--- config.mk ---
export PLATFORM = ihp-sg13g2
export DESIGN_NAME = seg7_scan_driver
export DESIGN_NICKNAME = d
export VERILOG_FILES = /design/src/rtl/seg7_pkg.sv /design/src/rtl/seg7_font.sv /design/src/rtl/seg7_scan_driver.sv
export SDC_FILE = /design/constraint.sdc
export NUM_CORES = 1
export LEC_CHECK = 0
export ABC_AREA = 1
export BUFFER_PORTS_ARGS = -buffer_cell sg13g2_buf_2
export CAP_MARGIN = 20
export CORE_MARGIN = 22
export CORE_UTILIZATION = 33
export DETAILED_ROUTE_END_ITERATION = 8
export PLACE_DENSITY = 0.5
export SYNTH_ARGS = -nofsm -noshare
export SYNTH_HDL_FRONTEND = slang
export SYNTH_SLANG_ARGS = --single-unit
--- constraint.sdc ---
create_clock -name clk -period 2.9 [get_ports clk]
set_clock_uncertainty 0.1 [all_clocks]
set_input_delay 0.87 -clock clk [delete_from_list [all_inputs] [get_ports clk]]
set_output_delay 0.87 -clock clk [all_outputs]
set_load 0.05 [all_outputs]
--- src/rtl/seg7_pkg.sv ---
// Shared constants for the 7-segment scan driver: segment font, blank pattern
// and the leading-zero suppression mask helper.
package seg7_pkg;

    localparam int unsigned MAX_DIGITS = 8;
    localparam int unsigned SEG_W      = 7;

    localparam logic [SEG_W-1:0] SEG_OFF = 7'b1111111;

    // Active-low {a,b,c,d,e,f,g}, indexed by hex value
    localparam logic [SEG_W-1:0] FONT [16] = '{
        7'b0000001, 7'b1001111, 7'b0010010, 7'b0000110,
        7'b1001100, 7'b0100100, 7'b0100000, 7'b0001111,
        7'b0000000, 7'b0000100, 7'b0001000, 7'b1100000,
        7'b0110001, 7'b1000010, 7'b0110000, 7'b0111000
    };

    // Bit i set when digit i and every higher digit are zero; digit 0 never set
    function automatic logic [MAX_DIGITS-1:0] lz_mask(
        input logic [4*MAX_DIGITS-1:0] value,
        input int unsigned             digits
    );
        logic zero_above;
        zero_above = 1'b1;
        lz_mask    = '0;
        for (int unsigned i = MAX_DIGITS - 1; i >= 1; i--) begin
            if (i < digits) begin
                zero_above = zero_above && (value[4*i +: 4] == 4'h0);
                lz_mask[i] = zero_above;
            end
        end
    endfunction

endpackage

--- src/rtl/seg7_font.sv ---
// Combinational hex nibble to active-low segment pattern lookup.
module seg7_font
    import seg7_pkg::*;
(
    input  logic [3:0]       nibble,
    output logic [SEG_W-1:0] seg_c
);

    assign seg_c = FONT[nibble];

endmodule

--- src/rtl/seg7_scan_driver.sv ---
// Time-multiplexed common-anode 7-segment driver with frame-synchronous load,
// leading-zero suppression, per-digit decimal points and anti-ghost blanking.
module seg7_scan_driver
    import seg7_pkg::*;
#(
    parameter int unsigned DIGITS       = 4,
    parameter int unsigned CLK_DIV      = 1000,
    parameter int unsigned BLANK_CYCLES = 2
) (
    input  logic                  clk,
    input  logic                  rst_n,
    input  logic                  load,
    input  logic [4*DIGITS-1:0]   value,
    input  logic [DIGITS-1:0]     dp_in,
    input  logic                  blank_lz,
    output logic [SEG_W-1:0]      seg,
    output logic                  dp,
    output logic [DIGITS-1:0]     an,
    output logic                  pending
);

    localparam int unsigned PW = (CLK_DIV > 1) ? $clog2(CLK_DIV) : 1;
    localparam int unsigned IW = (DIGITS > 1) ? $clog2(DIGITS) : 1;
    localparam int unsigned VW = 4 * DIGITS;

    localparam logic [PW-1:0] PRESC_MAX = PW'(CLK_DIV - 1);
    localparam logic [IW-1:0] IDX_MAX   = IW'(DIGITS - 1);

    logic [PW-1:0]         presc;
    logic [IW-1:0]         idx;
    logic [VW-1:0]         staging;
    logic [DIGITS-1:0]     staging_dp;
    logic [VW-1:0]         shadow;
    logic [DIGITS-1:0]     shadow_dp;

    logic                  tick;
    logic                  frame_end;
    logic                  in_blank;
    logic [3:0]            nib_sel;
    logic                  dp_sel;
    logic                  lz_sel;
    logic [DIGITS-1:0]     an_sel;
    logic [MAX_DIGITS-1:0] lz_all;
    logic [SEG_W-1:0]      font_seg_c;
    logic [SEG_W-1:0]      seg_d;
    logic                  dp_d;
    logic [DIGITS-1:0]     an_d;

    assign tick      = (presc == PRESC_MAX);
    assign frame_end = tick && (idx == IDX_MAX);

    // Prescaler and digit index
    always_ff @(posedge clk or negedge rst_n) begin
        if (!rst_n) begin
            presc <= '0;
            idx   <= '0;
        end else if (tick) begin
            presc <= '0;
            idx   <= (idx == IDX_MAX) ? '0 : idx + IW'(1);
        end else begin
            presc <= presc + PW'(1);
        end
    end

    // Staging capture and frame-boundary commit; a load on the boundary bypasses staging
    always_ff @(posedge clk or negedge rst_n) begin
        if (!rst_n) begin
            staging    <= '0;
            staging_dp <= '0;
            shadow     <= '0;
            shadow_dp  <= '0;
            pending    <= 1'b0;
        end else begin
            if (load) begin
                staging    <= value;
                staging_dp <= dp_in;
            end
            if (frame_end) begin
                pending <= 1'b0;
                if (load) begin
                    shadow    <= value;
                    shadow_dp <= dp_in;
                end else if (pending) begin
                    shadow    <= staging;
                    shadow_dp <= staging_dp;
                end
            end else if (load) begin
                pending <= 1'b1;
            end
        end
    end

    assign lz_all = lz_mask((4*MAX_DIGITS)'(shadow), DIGITS);

    // Select the active digit's nibble, decimal point, suppression bit and anode
    always_comb begin
        nib_sel = 4'h0;
        dp_sel  = 1'b0;
        lz_sel  = 1'b0;
        an_sel  = '1;
        for (int unsigned i = 0; i < DIGITS; i++) begin
            if (idx == IW'(i)) begin
                nib_sel   = shadow[4*i +: 4];
                dp_sel    = shadow_dp[i];
                lz_sel    = lz_all[i];
                an_sel[i] = 1'b0;
            end
        end
    end

    seg7_font u_font (
        .nibble (nib_sel),
        .seg_c  (font_seg_c)
    );

    assign in_blank = (32'(presc) < BLANK_CYCLES);

    always_comb begin
        seg_d = SEG_OFF;
        dp_d  = 1'b1;
        an_d  = '1;
        if (!in_blank) begin
            seg_d = (blank_lz && lz_sel) ? SEG_OFF : font_seg_c;
            dp_d  = ~dp_sel;
            an_d  = an_sel;
        end
    end

    always_ff @(posedge clk or negedge rst_n) begin
        if (!rst_n) begin
            seg <= SEG_OFF;
            dp  <= 1'b1;
            an  <= '1;
        end else begin
            seg <= seg_d;
            dp  <= dp_d;
            an  <= an_d;
        end
    end

endmodule

--- ihp-sg13g2_excerpts/config.mk ---
# From ihp-sg13g2/config.mk (excerpt)
# The design's config.mk overrides what is set with ?=.
export DONT_USE_CELLS += \
sg13g2_lgcp_1 \
sg13g2_sighold \
sg13g2_slgcp_1 \
sg13g2_dfrbp_2
export CORE_MARGIN ?= 17.5
export PLACE_DENSITY ?= 0.65
export MIN_ROUTING_LAYER    ?= Metal2
export MAX_ROUTING_LAYER    ?= Metal5
--- ihp-sg13g2_excerpts/tech.lef ---
# From ihp-sg13g2/lef/sg13g2_tech.lef (excerpt)
LAYER Metal2
  TYPE ROUTING ;
  DIRECTION VERTICAL ;
  PITCH 0.48 ;
  WIDTH 0.20 ;
END Metal2
LAYER Metal3
  TYPE ROUTING ;
  DIRECTION HORIZONTAL ;
  PITCH 0.42 ;
  WIDTH 0.20 ;
END Metal3
LAYER Metal4
  TYPE ROUTING ;
  DIRECTION VERTICAL ;
  PITCH 0.48 ;
  WIDTH 0.20 ;
END Metal4
LAYER Metal5
  TYPE ROUTING ;
  DIRECTION HORIZONTAL ;
  PITCH 0.42 ;
  WIDTH 0.20 ;
END Metal5
# From ihp-sg13g2/lef/sg13g2_stdcell.lef (excerpt)
SITE CoreSite
  CLASS CORE ;
  SIZE 0.48 BY 3.78 ;
END CoreSite
--- ihp-sg13g2_excerpts/setRC.tcl ---
# From ihp-sg13g2/setRC.tcl (excerpt)
# Resistance in kohm and capacitance in pF, per um of wire. Final timing uses extracted values instead.
set_layer_rc -layer Metal2 -resistance 2.53519E-03 -capacitance 1.69121E-04
set_layer_rc -layer Metal3 -resistance 1.54329E-03 -capacitance 1.82832E-04
set_layer_rc -layer Metal4 -resistance 6.31424E-04 -capacitance 1.66454E-04
set_layer_rc -layer Metal5 -resistance 6.84051E-04 -capacitance 8.57431E-05
set_wire_rc -signal -resistance 2.07259E-03 -capacitance 1.73072E-04
set_wire_rc -clock -resistance 2.48603E-03 -capacitance 1.44812E-04
--- ihp-sg13g2_excerpts/cells.lib ---
/* Parts of the Liberty data used for synthesis and timing (excerpt, values as in the source). It
   holds, for a selection of cell families, the type with the most instances after synthesis of the
   first run. Some cells of the worst setup path after layout of the first run are included. Delay
   tables are given for some arcs of that path, cut to the rows and columns near its slews and
   loads. Other cells, attributes and tables are omitted. */
/* ihp-sg13g2/lib/sg13g2_stdcell_typ_1p20V_25C.lib */
library (sg13g2_stdcell_typ_1p20V_25C) {
  delay_model : table_lookup;
  capacitive_load_unit (1,pf);
  leakage_power_unit : "1pW";
  time_unit : "1ns";
  voltage_unit : "1V";
  input_threshold_pct_fall : 50;
  input_threshold_pct_rise : 50;
  nom_temperature : 25;
  nom_voltage : 1.2;
  output_threshold_pct_fall : 50;
  output_threshold_pct_rise : 50;
  slew_lower_threshold_pct_fall : 20;
  slew_lower_threshold_pct_rise : 20;
  slew_upper_threshold_pct_fall : 80;
  slew_upper_threshold_pct_rise : 80;
  operating_conditions (sg13g2_stdcell_typ_1p20V_25C) {
    process : 1;
    temperature : 25;
    voltage : 1.2;
  }
  lu_table_template (TIMING_DELAY_7x7ds1) {
    variable_1 : input_net_transition;
    variable_2 : total_output_net_capacitance;
  }
  cell (sg13g2_buf_2) {
    area : 9.072;
    pin (X) {
      direction : "output";
      function : "A";
      timing () {
        related_pin : "A";
        timing_sense : positive_unate;
        timing_type : combinational;
        cell_rise (TIMING_DELAY_7x7ds1) {
          index_1 ("0.0186, 0.0966, 0.174");
          index_2 ("0.001, 0.0468");
          values ( \
            "0.0560683, 0.126202", \
            "0.0935084, 0.164723", \
            "0.117733, 0.190429" \
          );
        }
      }
    }
    pin (A) {
      direction : "input";
      capacitance : 0.00261926;
      rise_capacitance : 0.002663;
      fall_capacitance : 0.00257552;
    }
  }
  cell (sg13g2_dfrbpq_1) {
    area : 48.9888;
    cell_leakage_power : 510.516;
    pin (Q) {
      direction : "output";
      function : "IQ";
    }
    pin (CLK) {
      direction : "input";
      capacitance : 0.00276968;
      rise_capacitance : 0.00296935;
      fall_capacitance : 0.00253673;
    }
    pin (D) {
      direction : "input";
      capacitance : 0.00141962;
      rise_capacitance : 0.00140953;
      fall_capacitance : 0.00142972;
    }
    pin (RESET_B) {
      direction : "input";
      capacitance : 0.00508666;
      rise_capacitance : 0.00509659;
      fall_capacitance : 0.00507838;
    }
    ff (IQ,IQN) {
      clear : "RESET_B'";
      clocked_on : "CLK";
      next_state : "D";
    }
  }
  cell (sg13g2_inv_1) {
    area : 5.4432;
    cell_leakage_power : 63.0032;
    pin (Y) {
      direction : "output";
      function : "!(A)";
      timing () {
        related_pin : "A";
        timing_sense : negative_unate;
        timing_type : combinational;
        cell_fall (TIMING_DELAY_7x7ds1) {
          index_1 ("0.0186, 0.0966");
          index_2 ("0.0234, 0.039, 0.0648");
          values ( \
            "0.0721482, 0.106608, 0.163526", \
            "0.11785, 0.155482, 0.21366" \
          );
        }
      }
    }
    pin (A) {
      direction : "input";
      capacitance : 0.00286745;
      rise_capacitance : 0.0029192;
      fall_capacitance : 0.00281571;
    }
  }
  cell (sg13g2_nand2_1) {
    area : 7.2576;
    cell_leakage_power : 81.2456;
    pin (Y) {
      direction : "output";
      function : "!(A*B)";
      timing () {
        related_pin : "A";
        timing_sense : negative_unate;
        timing_type : combinational;
        cell_rise (TIMING_DELAY_7x7ds1) {
          index_1 ("0.0186, 0.0966, 0.174, 0.3294");
          index_2 ("0.001, 0.0234");
          values ( \
            "0.022718, 0.0868603", \
            "0.0437056, 0.129513", \
            "0.0541793, 0.163308", \
            "0.0673349, 0.215685" \
          );
        }
      }
    }
    pin (A) {
      direction : "input";
      capacitance : 0.00288593;
      rise_capacitance : 0.00292764;
      fall_capacitance : 0.00284422;
    }
    pin (B) {
      direction : "input";
      capacitance : 0.00297812;
      rise_capacitance : 0.00309603;
      fall_capacitance : 0.0028602;
    }
  }
  cell (sg13g2_o21ai_1) {
    area : 9.072;
    pin (Y) {
      direction : "output";
      function : "!((A1+A2)*B1)";
      timing () {
        related_pin : "A2";
        timing_sense : negative_unate;
        timing_type : combinational;
        cell_rise (TIMING_DELAY_7x7ds1) {
          index_1 ("0.0186, 0.0966, 0.174, 0.3294");
          index_2 ("0.001, 0.0234");
          values ( \
            "0.0584838, 0.216364", \
            "0.0878974, 0.251992", \
            "0.108542, 0.286795", \
            "0.138326, 0.351492" \
          );
        }
      }
    }
    pin (A1) {
      direction : "input";
      capacitance : 0.00337155;
      rise_capacitance : 0.00346418;
      fall_capacitance : 0.00327892;
    }
    pin (A2) {
      direction : "input";
      capacitance : 0.0033406;
      rise_capacitance : 0.00352754;
      fall_capacitance : 0.00315366;
    }
    pin (B1) {
      direction : "input";
      capacitance : 0.00320963;
      rise_capacitance : 0.00329962;
      fall_capacitance : 0.00311964;
    }
  }
}
---- Word-level counts from Yosys, hierarchy flattened ----
Memory sizes are Yosys's and may differ from the RTL's.
Index checks and enable logic that the tools add are counted.
Widths: inputs -> output; s select.
storage, ports and cells
  register bits after elaboration ......... 65
  bits in latches ......................... 0
  RAM bits ................................ 0
  ROM bits ................................ 112
  word-level logic and storage cells ...... 61
  memories ................................ 1
cells by class
  add/sub/neg operators ................... 2
  $mul .................................... 0
  divide/modulo/power cells ............... 0
  order comparisons ....................... 2
  equal/unequal tests ..................... 4
  shift operators ......................... 0
  mux-type cells .......................... 29
  bitwise gates (word level) .............. 2
  reduce and logical (&&, ||, !) cells .... 11
memories
  memory            depth  width  rd ports  clocked after memory_dff  write ports  RTL line        RTL
  (name not given)  16     7      1         0                         0            seg7_font.sv:9  assign seg_c = FONT[nibble];
operators by type and width
  operator               number
  $mux 16                2
  $mux 4                 7
  $mux 7                 4
  $mux 1                 14
  $logic_not 4->1        3
  $add 10x1->10 const B  1
  $eq 10x10->1 const B   1
  $lt 10x2->1 const B    1
  $mux 10                1
  $ge 5x5->1 const B     1
  $not 4->5              1
  $eq 2x2->1 const B     2
  $logic_and 1x1->1      4
  $reduce_bool 2->1      2
  $add 2x1->2 const B    1
  $eq 2x1->1 const B     1
  $logic_not 2->1        1
  $mux 2                 1
  $reduce_and 2->1       1
  $not 1->1              1

---- Longest topological paths before layout ----
Gate-level depths: netlist of the first run.
  word-level depth ........................ 11
  depth in mapped cells ................... 10
  mapped depth without buffers ............ 10

---- By module ----
Synthesis of the first run repeated with hierarchy kept, for this count alone.
unflattened totals
  cells, all modules ...................... 319
  area total of the unflattened synthesis .. 5471.9 µm²
modules (own cells, without submodules)
  module            instances  cells each  area an instance (µm²)
  seg7_scan_driver  1          282         5150.7
  seg7_font         1          37          321.1

---- Worst setup path after synthesis of the first run ----
OpenSTA, ideal clock, no wires.
  kind .................................... input port to flip-flop
  start point ............................. input port load
  end point ............................... register shadow[10]
  setup time .............................. 0.127 ns
  data arrival time ....................... 1.315 ns
  required time ........................... 2.673 ns
  slack ................................... 1.358 ns
  stages on the path ...................... 6
  buffers on the path ..................... 2
  path through ............................ inv_1 nand2_1 nand4_1 buf_4 buf_8 o21ai_1
between the ends
  longest elaborated chain between the ends .. 2
  elaborated cells between the ends (all ways) .. 3
ends and longest elaborated chain
  what                         RTL line                RTL
  start, declared              seg7_scan_driver.sv:12  input logic load,
  $reduce_bool 2->1 (no line)  n/a
  $reduce_and 2->1 (no line)   n/a
  end signal, assigned         seg7_scan_driver.sv:81  shadow <= value;
  end signal, assigned         seg7_scan_driver.sv:84  shadow <= staging;
  end, declared                seg7_scan_driver.sv:33  logic [VW-1:0] shadow;
Several ways; a longest one is shown, not always the timed one.
A chain may end at the register's enable or synchronous reset.

---- Final worst setup path of the first run ----
Same ends and word-level chain as after synthesis.

---- Cells and area after synthesis of the first run, for the excerpt's cell types ----
cells by type
  cell              number  area (µm²)
  nand2_1           85      616.9
  inv_1             70      381.0
  dfrbpq_1          65      3184.3
  o21ai_1           25      226.8
  other types (18)  131     1262.7
  all cells         376     5671.7

---- Worst setup path after layout of the first run, arc by arc ----
Loads are pin plus wire capacitance. Wire resistance can move a delay away from a plain table lookup.
start of the path
  kind .................................... input port to flip-flop
  input arrival ........................... 0.8700 ns
arc by arc
  cell     arc      transitions   input wire delay (ns)  input transition (ns)  fanout  load capacitance (pF)  cell delay (ns)  output arrival (ns)
  buf_2    A to X   rise to rise  0.0001                 0.0001                 7       0.0310                 0.0924           0.9625
  inv_1    A to Y   rise to fall  0.0008                 0.0718                 8       0.0314                 0.1220           1.0852
  nand2_1  A to Y   fall to rise  0.0002                 0.1060                 1       0.0052                 0.0616           1.1470
  nand4_1  D to Y   rise to fall  0.0001                 0.0470                 7       0.0282                 0.3089           1.4560
  buf_1    A to X   fall to fall  0.0004                 0.3343                 8       0.0338                 0.2185           1.6749
  buf_1    A to X   fall to fall  0.0003                 0.1129                 8       0.0297                 0.1606           1.8358
  o21ai_1  A2 to Y  fall to rise  0.0003                 0.0983                 1       0.0034                 0.1058           1.9419
at the end point
  data arrival time ....................... 1.9419 ns
  required time ........................... 2.9994 ns
  slack ................................... 1.0575 ns

==> impl_metrics.xml, run 1 <==
<?xml version="1.0" encoding="UTF-8"?>
<metrics>
  <group name="grt">
    <metric name="grt_max_degree" unit="">17</metric>
    <metric name="initial_antenna_violation_count" unit="">0</metric>
    <metric name="grt_overflow_total" unit="">0</metric>
    <metric name="total_grt_usage" unit="%">4.49</metric>
    <metric name="grt_pass1_vias" unit="">2517</metric>
    <metric name="global_route_wire_length_before_repair" unit="µm">15400</metric>
  </group>
  <group name="hold_path">
    <metric name="whs_path_depth" unit="">2</metric>
    <metric name="hold_class" unit="">reg -&gt; reg</metric>
    <metric name="hp-start" unit="">shadow[1]</metric>
  </group>
  <group name="drt">
    <metric name="antenna_violating_nets_post_route" unit="">0</metric>
    <metric name="vias_per_cell" unit="">5.23</metric>
    <metric name="route.vias.total" unit="">2379</metric>
    <metric name="dr.pass1.iters" unit="">4</metric>
    <metric name="wl" unit="µm">9310</metric>
    <metric name="drc" unit="">0</metric>
    <metric name="wl_per_cell" unit="µm">20.5</metric>
    <metric name="initialDrtViolationCount" unit="">87</metric>
  </group>
  <group name="setup_path">
    <metric name="req_time_crit_path" unit="ps">3000</metric>
    <metric name="path_depth" unit="">7</metric>
    <metric name="worst-path-buf-inv" unit="">4</metric>
    <metric name="timing.setup.critical_path_class" unit="">in -&gt; reg</metric>
    <metric name="r2r_cells" unit="">6</metric>
    <metric name="cp_slowest_cell" unit="">nand4_1</metric>
    <metric name="cpLargestDelayFamily" unit="">buffers and inverters</metric>
    <metric name="critPathMaxFanout" unit="">8</metric>
    <metric name="worstSetupEndpointType" unit="">flop</metric>
    <metric name="critPathMostFrequentCell" unit="">buf_1</metric>
    <metric name="r2r_start" unit="">idx[1]</metric>
    <metric name="arrival" unit="ps">1940</metric>
    <metric name="delay_of_the_slowest_cell_on_the_worst_path" unit="ps">310</metric>
    <metric name="crit_path_start" unit="">load</metric>
    <metric name="crit_chain" unit="">buf_2, inv_1, nand2_1, nand4_1, buf_1, buf_1, o21ai_1</metric>
    <metric name="cp-start-kind" unit="">input pin</metric>
  </group>
  <group name="sta">
    <metric name="final_setup_violation_count" unit="">0</metric>
    <metric name="timing.setup.tns" unit="ps">0</metric>
    <metric name="period_share" unit="%">63.5</metric>
    <metric name="drv_fanout" unit="">1</metric>
    <metric name="worst-slew-pin-transition" unit="ps">334</metric>
    <metric name="drv_slew" unit="">0</metric>
    <metric name="max-slew-margin-rel" unit="%">86.7</metric>
    <metric name="hold_viol" unit="">0</metric>
    <metric name="setup_repair_after_global_routing_missed_its_margin" unit="">no</metric>
    <metric name="final.min_clock_period" unit="ps">1840</metric>
    <metric name="max_freq" unit="GHz">0.543</metric>
  </group>
  <group name="clock_tree">
    <metric name="cts_num_sinks" unit="">65</metric>
    <metric name="cts-resized-gates" unit="">0</metric>
    <metric name="insertion_delay" unit="ps">330</metric>
    <metric name="clk_path_buf_depth" unit="">2</metric>
    <metric name="cts_tree" unit="">done</metric>
    <metric name="clockRootBuffer" unit="">buf_4</metric>
    <metric name="cts_max_level" unit="">4</metric>
    <metric name="post-cts-setup-buffer-count" unit="">0</metric>
    <metric name="cts_hold_buffers" unit="">0</metric>
    <metric name="clk_pin_slew" unit="ps">30</metric>
    <metric name="cts-buffers-inserted" unit="">17</metric>
  </group>
  <group name="placement">
    <metric name="gpl.final_weighted_congestion" unit="">0.493</metric>
    <metric name="portBuffers" unit="">36</metric>
    <metric name="detailedPlacementHpwl" unit="µm">7300</metric>
  </group>
  <group name="layout">
    <metric name="final_util" unit="%">38.4</metric>
    <metric name="areaGrowthSynthToFinish" unit="%">13.7</metric>
    <metric name="num_antenna_cells" unit="">0</metric>
    <metric name="final_layout_size_suffix_gt1_share" unit="%">14.9</metric>
    <metric name="fin_nets" unit="">466</metric>
  </group>
  <group name="yosys">
    <metric name="synth_compound_gate_area_share" unit="%">9.53</metric>
    <metric name="synth_comb_area_leader" unit="">simple AND/OR/NAND/NOR gates</metric>
    <metric name="synth.net_count" unit="">400</metric>
    <metric name="synth_cell_type_count" unit="">22</metric>
    <metric name="seq_area_frac_synth" unit="%">56.1</metric>
    <metric name="synth.cells.most_frequent" unit="">85 x nand2_1, 70 x inv_1, 65 x dfrbpq_1</metric>
    <metric name="synthesis.instances" unit="">376</metric>
    <metric name="leading_cell_type_by_number_of_instances_after_synthesis" unit="">nand2_1</metric>
    <metric name="synth_flop_cell" unit="">dfrbpq_1</metric>
    <metric name="synthesis.area" unit="µm²">5670</metric>
    <metric name="synth.ff_latch_count" unit="">65</metric>
    <metric name="synth_top_area_share" unit="%">56.1</metric>
    <metric name="synthXorXnorAreaFrac" unit="%">0.768</metric>
    <metric name="area_fraction_in_and_or_nand_and_nor_cells_after_synthesis" unit="%">23.2</metric>
    <metric name="synth_area_leaders" unit="">dfrbpq_1 56%, nand2_1 11%, inv_1 6.7%, a21oi_1 5.0%, nor2_1 4.1%</metric>
    <metric name="synth_top_cell_by_area" unit="">dfrbpq_1</metric>
    <metric name="yosysWarningCount" unit="">1</metric>
    <metric name="synthesis.area_per_instance" unit="µm²">15.1</metric>
    <metric name="synth_mux_area_share" unit="%">0</metric>
  </group>
  <group name="floorplan">
    <metric name="die_y" unit="µm">175</metric>
    <metric name="die_w" unit="µm">175</metric>
    <metric name="initial_util" unit="%">33.8</metric>
    <metric name="site_row_count" unit="">34</metric>
    <metric name="core" unit="µm²">16800</metric>
    <metric name="die-area" unit="µm²">30700</metric>
    <metric name="well_tap_count" unit="">0</metric>
    <metric name="design.portCount" unit="">37</metric>
  </group>
  <group name="status">
    <metric name="result_of_the_run" unit="">complete, but fails checks</metric>
    <metric name="failing_checks" unit="">fanout limit</metric>
  </group>
  <group name="flow_run">
    <metric name="max_capacitance_violation_count" unit="">0</metric>
  </group>
  <group name="pwr">
    <metric name="pwr_density_cell" unit="nW/µm²">305</metric>
    <metric name="p_leak" unit="nW">667</metric>
    <metric name="vdd_ir_drop_max" unit="V">0.00256</metric>
  </group>
</metrics>
-- routing by layer --
layer,vias to the layer above,part of all wire [%],routed length [µm],GRT usage [%]
Metal3,15,46,4290,7.40
Metal5,-,0,0,0
Metal1,1356,-,-,-
Metal4,0,0.60,56,0
Metal2,1008,53,4970,11.0
-- cell families after synthesis --
| kind of cell | after synthesis |
|---|---|
| AND/OR/NAND/NOR | 165 |
| buffers and inverters | 84 |
| flip-flops | 65 |
| AO/OA/AOI/OAI | 59 |
| XOR/XNOR | 3 |
-- layout make-up --
| cell class | count | area (µm²) |
|---|---|---|
| Multi-Input combinational cell | 227 | 1900 |
| Clock buffer | 17 | 392 |
| Clock inverter | 15 | 81.6 |
| Timing Repair Buffer | 58 | 486 |
| Fill cell | 1104 | 10300 |
| Inverter | 73 | 403 |
| Sequential cell | 65 | 3180 |
-- state kept, by name, indices dropped and copies added (netlist names) --
register,flops
dp,1
idx,2
seg,7
shadow,16
pending,1
presc,10
staging,16
staging_dp,4
an,4
shadow_dp,4
-- cells in the final DEF, fill, tap and decap left out, types with 2 or more instances in the layout --
master,instances
nand2b_1,2
inv_1,85
a22oi_1,3
nand2_1,85
nor2_2,8
o21ai_1,25
dfrbpq_1,65
nand2_2,3
buf_8,16
nand3_1,14
buf_1,22
nor2b_1,12
buf_2,36
nor3_1,5
nand4_1,2
nor2_1,32
inv_2,3
a21oi_1,31
xor2_1,2
-- tightest hold or removal path, delay by kind of cell (launching register included) --
family             cells  cell delay [ps]
DFF                    1              180
and+or+nand+nor        1               40
AOI/OAI and AO/OA      1               40
-- power breakdown --
part	switching, mW	internal [mW]
clock network	0.264	0.431
registers	0.00354	1.21
logic	0.0337	0.0189
-- per-stage QoR --
step	hold WS (ps)	setup WS (ps)	instances	cell area, µm²	total power [mW]
CTS	194	1070	455	6450	1.99
global placement	183	809	423	5970	1.28
finish	191	1060	455	6450	1.97
detailed placement	183	739	423	5970	1.28
floorplan	167	1360	376	5670	1.25
global route	202	935	455	6450	2.03
-- path summary, 6_finish.rpt --
kind / endpoint / slack [ps]
worst max-delay path: shadow[10] / 1060
worst min-delay path: shadow[1] / 190
worst max register to register: shadow[10] / 1300
worst min register to register: shadow[1] / 190
max in group asynchronous: presc[9] / 1490
min in group asynchronous: staging[1] / 650
Note: power is estimated with default switching activity, not from simulation.
==> inputs of run 2 (changes only) <==
==> constraint.sdc (replaced) <==
create_clock -name clk -period 1.7 [get_ports clk]
set_clock_uncertainty 0.1 [all_clocks]
set_input_delay 0.51 -clock clk [delete_from_list [all_inputs] [get_ports clk]]
set_output_delay 0.51 -clock clk [all_outputs]
set_load 0.05 [all_outputs]
==> impl_metrics.xml, run 2 (same netlist as run 1, synthesis figures left out) <==
<?xml version="1.0" encoding="UTF-8"?>
<metrics>
  <group name="clock_tree">
    <metric name="cts-buffers-inserted" unit="">17</metric>
    <metric name="cts_max_level" unit="">4</metric>
    <metric name="cts_hold_buffers" unit="">0</metric>
    <metric name="cts_tree" unit="">done</metric>
    <metric name="clk_path_buf_depth" unit="">2</metric>
    <metric name="insertion_delay" unit="ps">330</metric>
    <metric name="cts_num_sinks" unit="">65</metric>
    <metric name="clockRootBuffer" unit="">buf_4</metric>
    <metric name="clk_pin_slew" unit="ps">30</metric>
    <metric name="post-cts-setup-buffer-count" unit="">0</metric>
    <metric name="cts-resized-gates" unit="">0</metric>
  </group>
  <group name="setup_path">
    <metric name="worstSetupEndpointType" unit="">flop</metric>
    <metric name="timing.setup.critical_path_class" unit="">reg -&gt; reg</metric>
    <metric name="crit_chain" unit="">buf_1, inv_2, nor2_1, nor2_1, nand2_1, nand2_1, nand2_1, nand2_1, nand2_1, nand2_1, nor2b_1</metric>
    <metric name="delay_of_the_slowest_cell_on_the_worst_path" unit="ps">260</metric>
    <metric name="cp-start-kind" unit="">flop</metric>
    <metric name="cp_slowest_cell" unit="">dfrbpq_1</metric>
    <metric name="req_time_crit_path" unit="ps">1810</metric>
    <metric name="arrival" unit="ps">1540</metric>
    <metric name="critPathMostFrequentCell" unit="">nand2_1</metric>
    <metric name="critPathMaxFanout" unit="">8</metric>
  </group>
  <group name="layout">
    <metric name="most-common-layout-cells" unit="">85 x nand2_1, 85 x inv_1, 65 x dfrbpq_1, 38 x buf_2, 32 x nor2_1</metric>
    <metric name="fillers" unit="">1090</metric>
    <metric name="reg.largest.list" unit="">shadow: 16 flops, staging: 16 flops, presc: 10 flops</metric>
    <metric name="areaGrowthSynthToFinish" unit="%">14.7</metric>
    <metric name="fin_nets" unit="">471</metric>
    <metric name="final_util" unit="%">38.8</metric>
    <metric name="final_layout_size_suffix_gt1_share" unit="%">15.4</metric>
    <metric name="fin_cells" unit="">460</metric>
    <metric name="num_antenna_cells" unit="">0</metric>
  </group>
  <group name="floorplan">
    <metric name="core" unit="µm²">16800</metric>
    <metric name="die_y" unit="µm">175</metric>
    <metric name="well_tap_count" unit="">0</metric>
    <metric name="design.portCount" unit="">37</metric>
    <metric name="initial_util" unit="%">33.8</metric>
    <metric name="die_w" unit="µm">175</metric>
    <metric name="die-area" unit="µm²">30700</metric>
    <metric name="site_row_count" unit="">34</metric>
  </group>
  <group name="drt">
    <metric name="dr.pass1.iters" unit="">4</metric>
    <metric name="initialDrtViolationCount" unit="">80</metric>
    <metric name="wl_per_cell" unit="µm">21.0</metric>
    <metric name="wl" unit="µm">9660</metric>
    <metric name="drc" unit="">0</metric>
    <metric name="antenna_violating_nets_post_route" unit="">0</metric>
    <metric name="route.vias.total" unit="">2463</metric>
    <metric name="vias_per_cell" unit="">5.35</metric>
  </group>
  <group name="grt">
    <metric name="total_grt_usage" unit="%">4.69</metric>
    <metric name="grt_pass1_vias" unit="">2671</metric>
    <metric name="grt_max_degree" unit="">17</metric>
    <metric name="global_route_wire_length_before_repair" unit="µm">16100</metric>
    <metric name="grt_overflow_total" unit="">0</metric>
    <metric name="initial_antenna_violation_count" unit="">0</metric>
  </group>
  <group name="sta">
    <metric name="drv_fanout" unit="">1</metric>
    <metric name="timing.setup.tns" unit="ps">0</metric>
    <metric name="final.min_clock_period" unit="ps">1430</metric>
    <metric name="max-slew-margin-rel" unit="%">90.2</metric>
    <metric name="drv_slew" unit="">0</metric>
    <metric name="period_share" unit="%">84.4</metric>
    <metric name="layout_setup_ws" unit="ps">266</metric>
    <metric name="setup_repair_after_global_routing_missed_its_margin" unit="">no</metric>
    <metric name="worst-slew-pin-transition" unit="ps">246</metric>
    <metric name="hold_viol" unit="">0</metric>
    <metric name="final_setup_violation_count" unit="">0</metric>
    <metric name="max_freq" unit="GHz">0.697</metric>
  </group>
  <group name="flow_run">
    <metric name="max_capacitance_violation_count" unit="">0</metric>
  </group>
  <group name="placement">
    <metric name="pre_cts_ws" unit="ps">167</metric>
    <metric name="portBuffers" unit="">36</metric>
    <metric name="detailedPlacementHpwl" unit="µm">7500</metric>
    <metric name="gpl.final_weighted_congestion" unit="">0.490</metric>
    <metric name="placed_cells_incl_taps" unit="">428</metric>
  </group>
  <group name="hold_path">
    <metric name="hold_class" unit="">reg -&gt; reg</metric>
  </group>
  <group name="status">
    <metric name="result_of_the_run" unit="">complete, but fails checks</metric>
    <metric name="failing_checks" unit="">fanout limit</metric>
  </group>
  <group name="pwr">
    <metric name="p_leak" unit="nW">667</metric>
    <metric name="vdd_ir_drop_max" unit="V">0.00580</metric>
    <metric name="pwr_density_cell" unit="nW/µm²">517</metric>
  </group>
</metrics>
## run 2: cell count changes in the layout (fill, tap and decap cells not counted)
cell / change
buf_8: +1
buf_1: +2
buf_2: +2
## run 2: final cells by class
cell class | instances | area [µm²] | share of cell area (%)
clock buffers | 17 | 392 | 6.03
clock inverters | 15 | 81.6 | 1.26
inverters | 73 | 403 | 6.19
multi-input cells | 227 | 1900 | 29.2
flip-flops and latches | 65 | 3180 | 49.0
repair buffers | 63 | 543 | 8.34
## run 2: power breakdown
group | total [mW] | internal, mW | switching [mW]
sequential | 2.08 | 2.07 | 0.00661
combinational | 0.0962 | 0.0360 | 0.0601
clock | 1.19 | 0.735 | 0.455
total | 3.36 | 2.84 | 0.522
## run 2: path summary, 6_finish.rpt
| kind | startpoint | end | slack (ps) | cells after the start |
|---|---|---|---|---|
| max | idx[0] | seg[6] | 270 | 11 |
| min | shadow_dp[2] | shadow_dp[2] | 190 | 2 |
| max reg2reg | idx[0] | seg[6] | 270 | 11 |
| min reg2reg | shadow_dp[2] | shadow_dp[2] | 190 | 2 |
| max in group asynchronous | rst_n | staging[8] | 770 | 3 |
| min in group asynchronous | rst_n | shadow_dp[2] | 330 | 1 |
## run 2: critical path: cells and delay by family, from the launching register on
| family | cells | cell delay [ps] |
|---|---|---|
| buffers and inverters | 2 | 290 |
| AND/OR/NAND/NOR | 9 | 650 |
| flip-flops | 1 | 260 |
## run 2: per-stage QoR
stage / total power, mW / hold WS, ps / cell area (µm²)
floorplan: 2.13 / 167 / 5670
detailed placement: 2.19 / 183 / 6030
finish: 3.36 / 193 / 6500
CTS: 3.39 / 194 / 6500
global route: 3.48 / 213 / 6500
global placement: 2.19 / 179 / 6030
## run 2: layer usage
metal	global-route usage, %	up-vias	routed length, µm
Metal1	-	1362	-
Metal2	11.5	1074	5190
Metal3	7.66	27	4280
Metal4	0	0	186
Metal5	0	-	0
==> inputs of run 3 (changes only) <==
==> constraint.sdc (replaced) <==
create_clock -name clk -period 1.4 [get_ports clk]
set_clock_uncertainty 0.1 [all_clocks]
set_input_delay 0.42 -clock clk [delete_from_list [all_inputs] [get_ports clk]]
set_output_delay 0.42 -clock clk [all_outputs]
set_load 0.05 [all_outputs]
==> impl_metrics.xml, run 3 (same netlist as run 1, synthesis figures left out) <==
<?xml version="1.0" encoding="UTF-8"?>
<metrics>
  <group name="floorplan">
    <metric name="die_w" unit="µm">175</metric>
    <metric name="core" unit="µm²">16800</metric>
    <metric name="die-area" unit="µm²">30700</metric>
    <metric name="well_tap_count" unit="">0</metric>
    <metric name="die_y" unit="µm">175</metric>
    <metric name="initial_util" unit="%">33.8</metric>
    <metric name="design.portCount" unit="">37</metric>
    <metric name="site_row_count" unit="">34</metric>
  </group>
  <group name="status">
    <metric name="failing_checks" unit="">fanout limit</metric>
    <metric name="result_of_the_run" unit="">complete, but fails checks</metric>
  </group>
  <group name="drt">
    <metric name="vias_per_cell" unit="">5.19</metric>
    <metric name="antenna_violating_nets_post_route" unit="">0</metric>
    <metric name="initialDrtViolationCount" unit="">67</metric>
    <metric name="metal3_wirelength" unit="µm">4500</metric>
    <metric name="route.vias.total" unit="">2423</metric>
    <metric name="drc" unit="">0</metric>
    <metric name="wl" unit="µm">9860</metric>
    <metric name="dr.pass1.iters" unit="">4</metric>
    <metric name="wl_per_cell" unit="µm">21.1</metric>
    <metric name="detailed_routed_wire_length_on_metal4" unit="µm">112</metric>
    <metric name="routed_length_on_metal2" unit="µm">5250</metric>
  </group>
  <group name="placement">
    <metric name="portBuffers" unit="">36</metric>
    <metric name="pre_cts_ws" unit="ps">-47.0</metric>
    <metric name="placedInstanceArea" unit="µm²">6140</metric>
    <metric name="detailedPlacementHpwl" unit="µm">7540</metric>
    <metric name="gpl.final_weighted_congestion" unit="">0.491</metric>
  </group>
  <group name="sta">
    <metric name="final.min_clock_period" unit="ps">1270</metric>
    <metric name="max-slew-margin-rel" unit="%">91.1</metric>
    <metric name="drv_slew" unit="">0</metric>
    <metric name="layout_setup_ws" unit="ps">129</metric>
    <metric name="final_setup_violation_count" unit="">0</metric>
    <metric name="drv_fanout" unit="">1</metric>
    <metric name="timing.setup.tns" unit="ps">0</metric>
    <metric name="hold_viol" unit="">0</metric>
    <metric name="max_freq" unit="GHz">0.787</metric>
    <metric name="timing.hold.ws" unit="ps">191</metric>
    <metric name="setup_repair_after_global_routing_missed_its_margin" unit="">no</metric>
    <metric name="period_share" unit="%">90.8</metric>
    <metric name="worst-slew-pin-transition" unit="ps">222</metric>
  </group>
  <group name="clock_tree">
    <metric name="cts-resized-gates" unit="">0</metric>
    <metric name="clockRootBuffer" unit="">buf_4</metric>
    <metric name="insertion_delay" unit="ps">330</metric>
    <metric name="cts_hold_buffers" unit="">0</metric>
    <metric name="clk_pin_slew" unit="ps">30</metric>
    <metric name="cts_tree" unit="">done</metric>
    <metric name="cts_max_level" unit="">4</metric>
    <metric name="cts-buffers-inserted" unit="">17</metric>
    <metric name="post-cts-setup-buffer-count" unit="">0</metric>
    <metric name="clk_path_buf_depth" unit="">2</metric>
    <metric name="cts_num_sinks" unit="">65</metric>
  </group>
  <group name="pwr">
    <metric name="p_int" unit="mW">3.46</metric>
    <metric name="pwr_density_cell" unit="nW/µm²">620</metric>
    <metric name="power_switching_share" unit="%">15.8</metric>
    <metric name="seqPwrFrac" unit="%">61.4</metric>
    <metric name="power.net_switching" unit="µW">647</metric>
    <metric name="clockPowerShare" unit="%">35.5</metric>
    <metric name="vdd_ir_drop_max" unit="V">0.0135</metric>
    <metric name="power.combinational.fraction" unit="%">3.0</metric>
    <metric name="p_leak" unit="nW">658</metric>
  </group>
  <group name="grt">
    <metric name="grt_overflow_total" unit="">0</metric>
    <metric name="grt_max_degree" unit="">17</metric>
    <metric name="grt_pass1_vias" unit="">2628</metric>
    <metric name="total_grt_usage" unit="%">4.66</metric>
    <metric name="global_route_wire_length_before_repair" unit="µm">16100</metric>
    <metric name="initial_antenna_violation_count" unit="">0</metric>
  </group>
  <group name="hold_path">
    <metric name="hold_class" unit="">reg -&gt; reg</metric>
  </group>
  <group name="layout">
    <metric name="final_layout_size_suffix_gt1_share" unit="%">17.6</metric>
    <metric name="num_antenna_cells" unit="">0</metric>
    <metric name="fin_nets" unit="">478</metric>
    <metric name="areaGrowthSynthToFinish" unit="%">16.8</metric>
    <metric name="most-common-layout-cells" unit="">85 x nand2_1, 85 x inv_1, 63 x dfrbpq_1, 43 x buf_2, 32 x nor2_1</metric>
    <metric name="reg.largest.list" unit="">shadow: 16 flops, staging: 16 flops, presc: 10 flops</metric>
    <metric name="fin_area" unit="µm²">6620</metric>
  </group>
  <group name="setup_path">
    <metric name="critPathMaxFanout" unit="">8</metric>
    <metric name="crit_chain" unit="">nand3_1, nor3_2, nand4_1, buf_4, buf_1, o21ai_1</metric>
    <metric name="worstSetupEndpointType" unit="">flop</metric>
    <metric name="delay_of_the_slowest_cell_on_the_worst_path" unit="ps">220</metric>
    <metric name="cp_slowest_cell" unit="">dfrbpq_1</metric>
    <metric name="req_time_crit_path" unit="ps">1500</metric>
    <metric name="arrival" unit="ps">1370</metric>
    <metric name="cp-start-kind" unit="">flop</metric>
    <metric name="timing.setup.critical_path_class" unit="">reg -&gt; reg</metric>
  </group>
  <group name="flow_run">
    <metric name="max_capacitance_violation_count" unit="">0</metric>
  </group>
</metrics>
-- run 3: cell count changes in the layout (fill, tap and decap cells not counted), sizes merged --
| cell | previous run | this run |
|---|---|---|
| buf | 80 | 87 |
-- run 3: metrics by stage --
step | instances | utilization (%) | power, mW
floorplan | 376 | - | 2.59
detailed placement | 435 | 36.6 | 2.67
CTS | 467 | 39.4 | 4.15
finish | 467 | 39.5 | 4.11
global placement | 433 | 36.5 | 2.67
global route | 467 | 39.5 | 4.25
-- run 3: final timing paths --
kind                           start      endpoint  slack [ps]  cells past startpoint
max                         presc[6]  shadow_dp[2]         130                      6
min                        shadow[1]     shadow[1]         190                      2
max reg2reg                 presc[6]  shadow_dp[2]         130                      6
min reg2reg                shadow[1]     shadow[1]         190                      2
max in group asynchronous      rst_n     shadow[8]         620                      3
min in group asynchronous      rst_n    staging[3]         230                      1
-- run 3: layer usage --
layer / vias to the layer above / share of wire [%] / global-route usage (%)
Metal2: 1028 / 53 / 11.2
Metal4: 0 / 1.1 / 0
Metal1: 1370 / - / -
Metal5: - / 0 / 0
Metal3: 25 / 46 / 7.82
-- run 3: area by class of cell --
cell class,instances,area (µm²)
Multi-Input combinational cell,227,1900
Inverter,73,403
Timing Repair Buffer,70,659
Clock buffer,17,392
Fill cell,1109,10200
Sequential cell,65,3190
Clock inverter,15,81.6
-- run 3: critical path, delay by kind of cell, from the launching register on --
family | cells | cell delay (ps)
compound gates | 1 | 100
simple gates | 3 | 470
buf+inv | 2 | 250
flops | 1 | 220
-- run 3: power groups by stage --
stage	clock [mW]	sequential, mW	combinational [mW]
after floorplan	0	2.54	0.0462
after global placement	0	2.54	0.126
after global routing	1.58	2.52	0.145
after detailed placement	0	2.54	0.129
after CTS	1.50	2.52	0.129
final	1.46	2.52	0.125
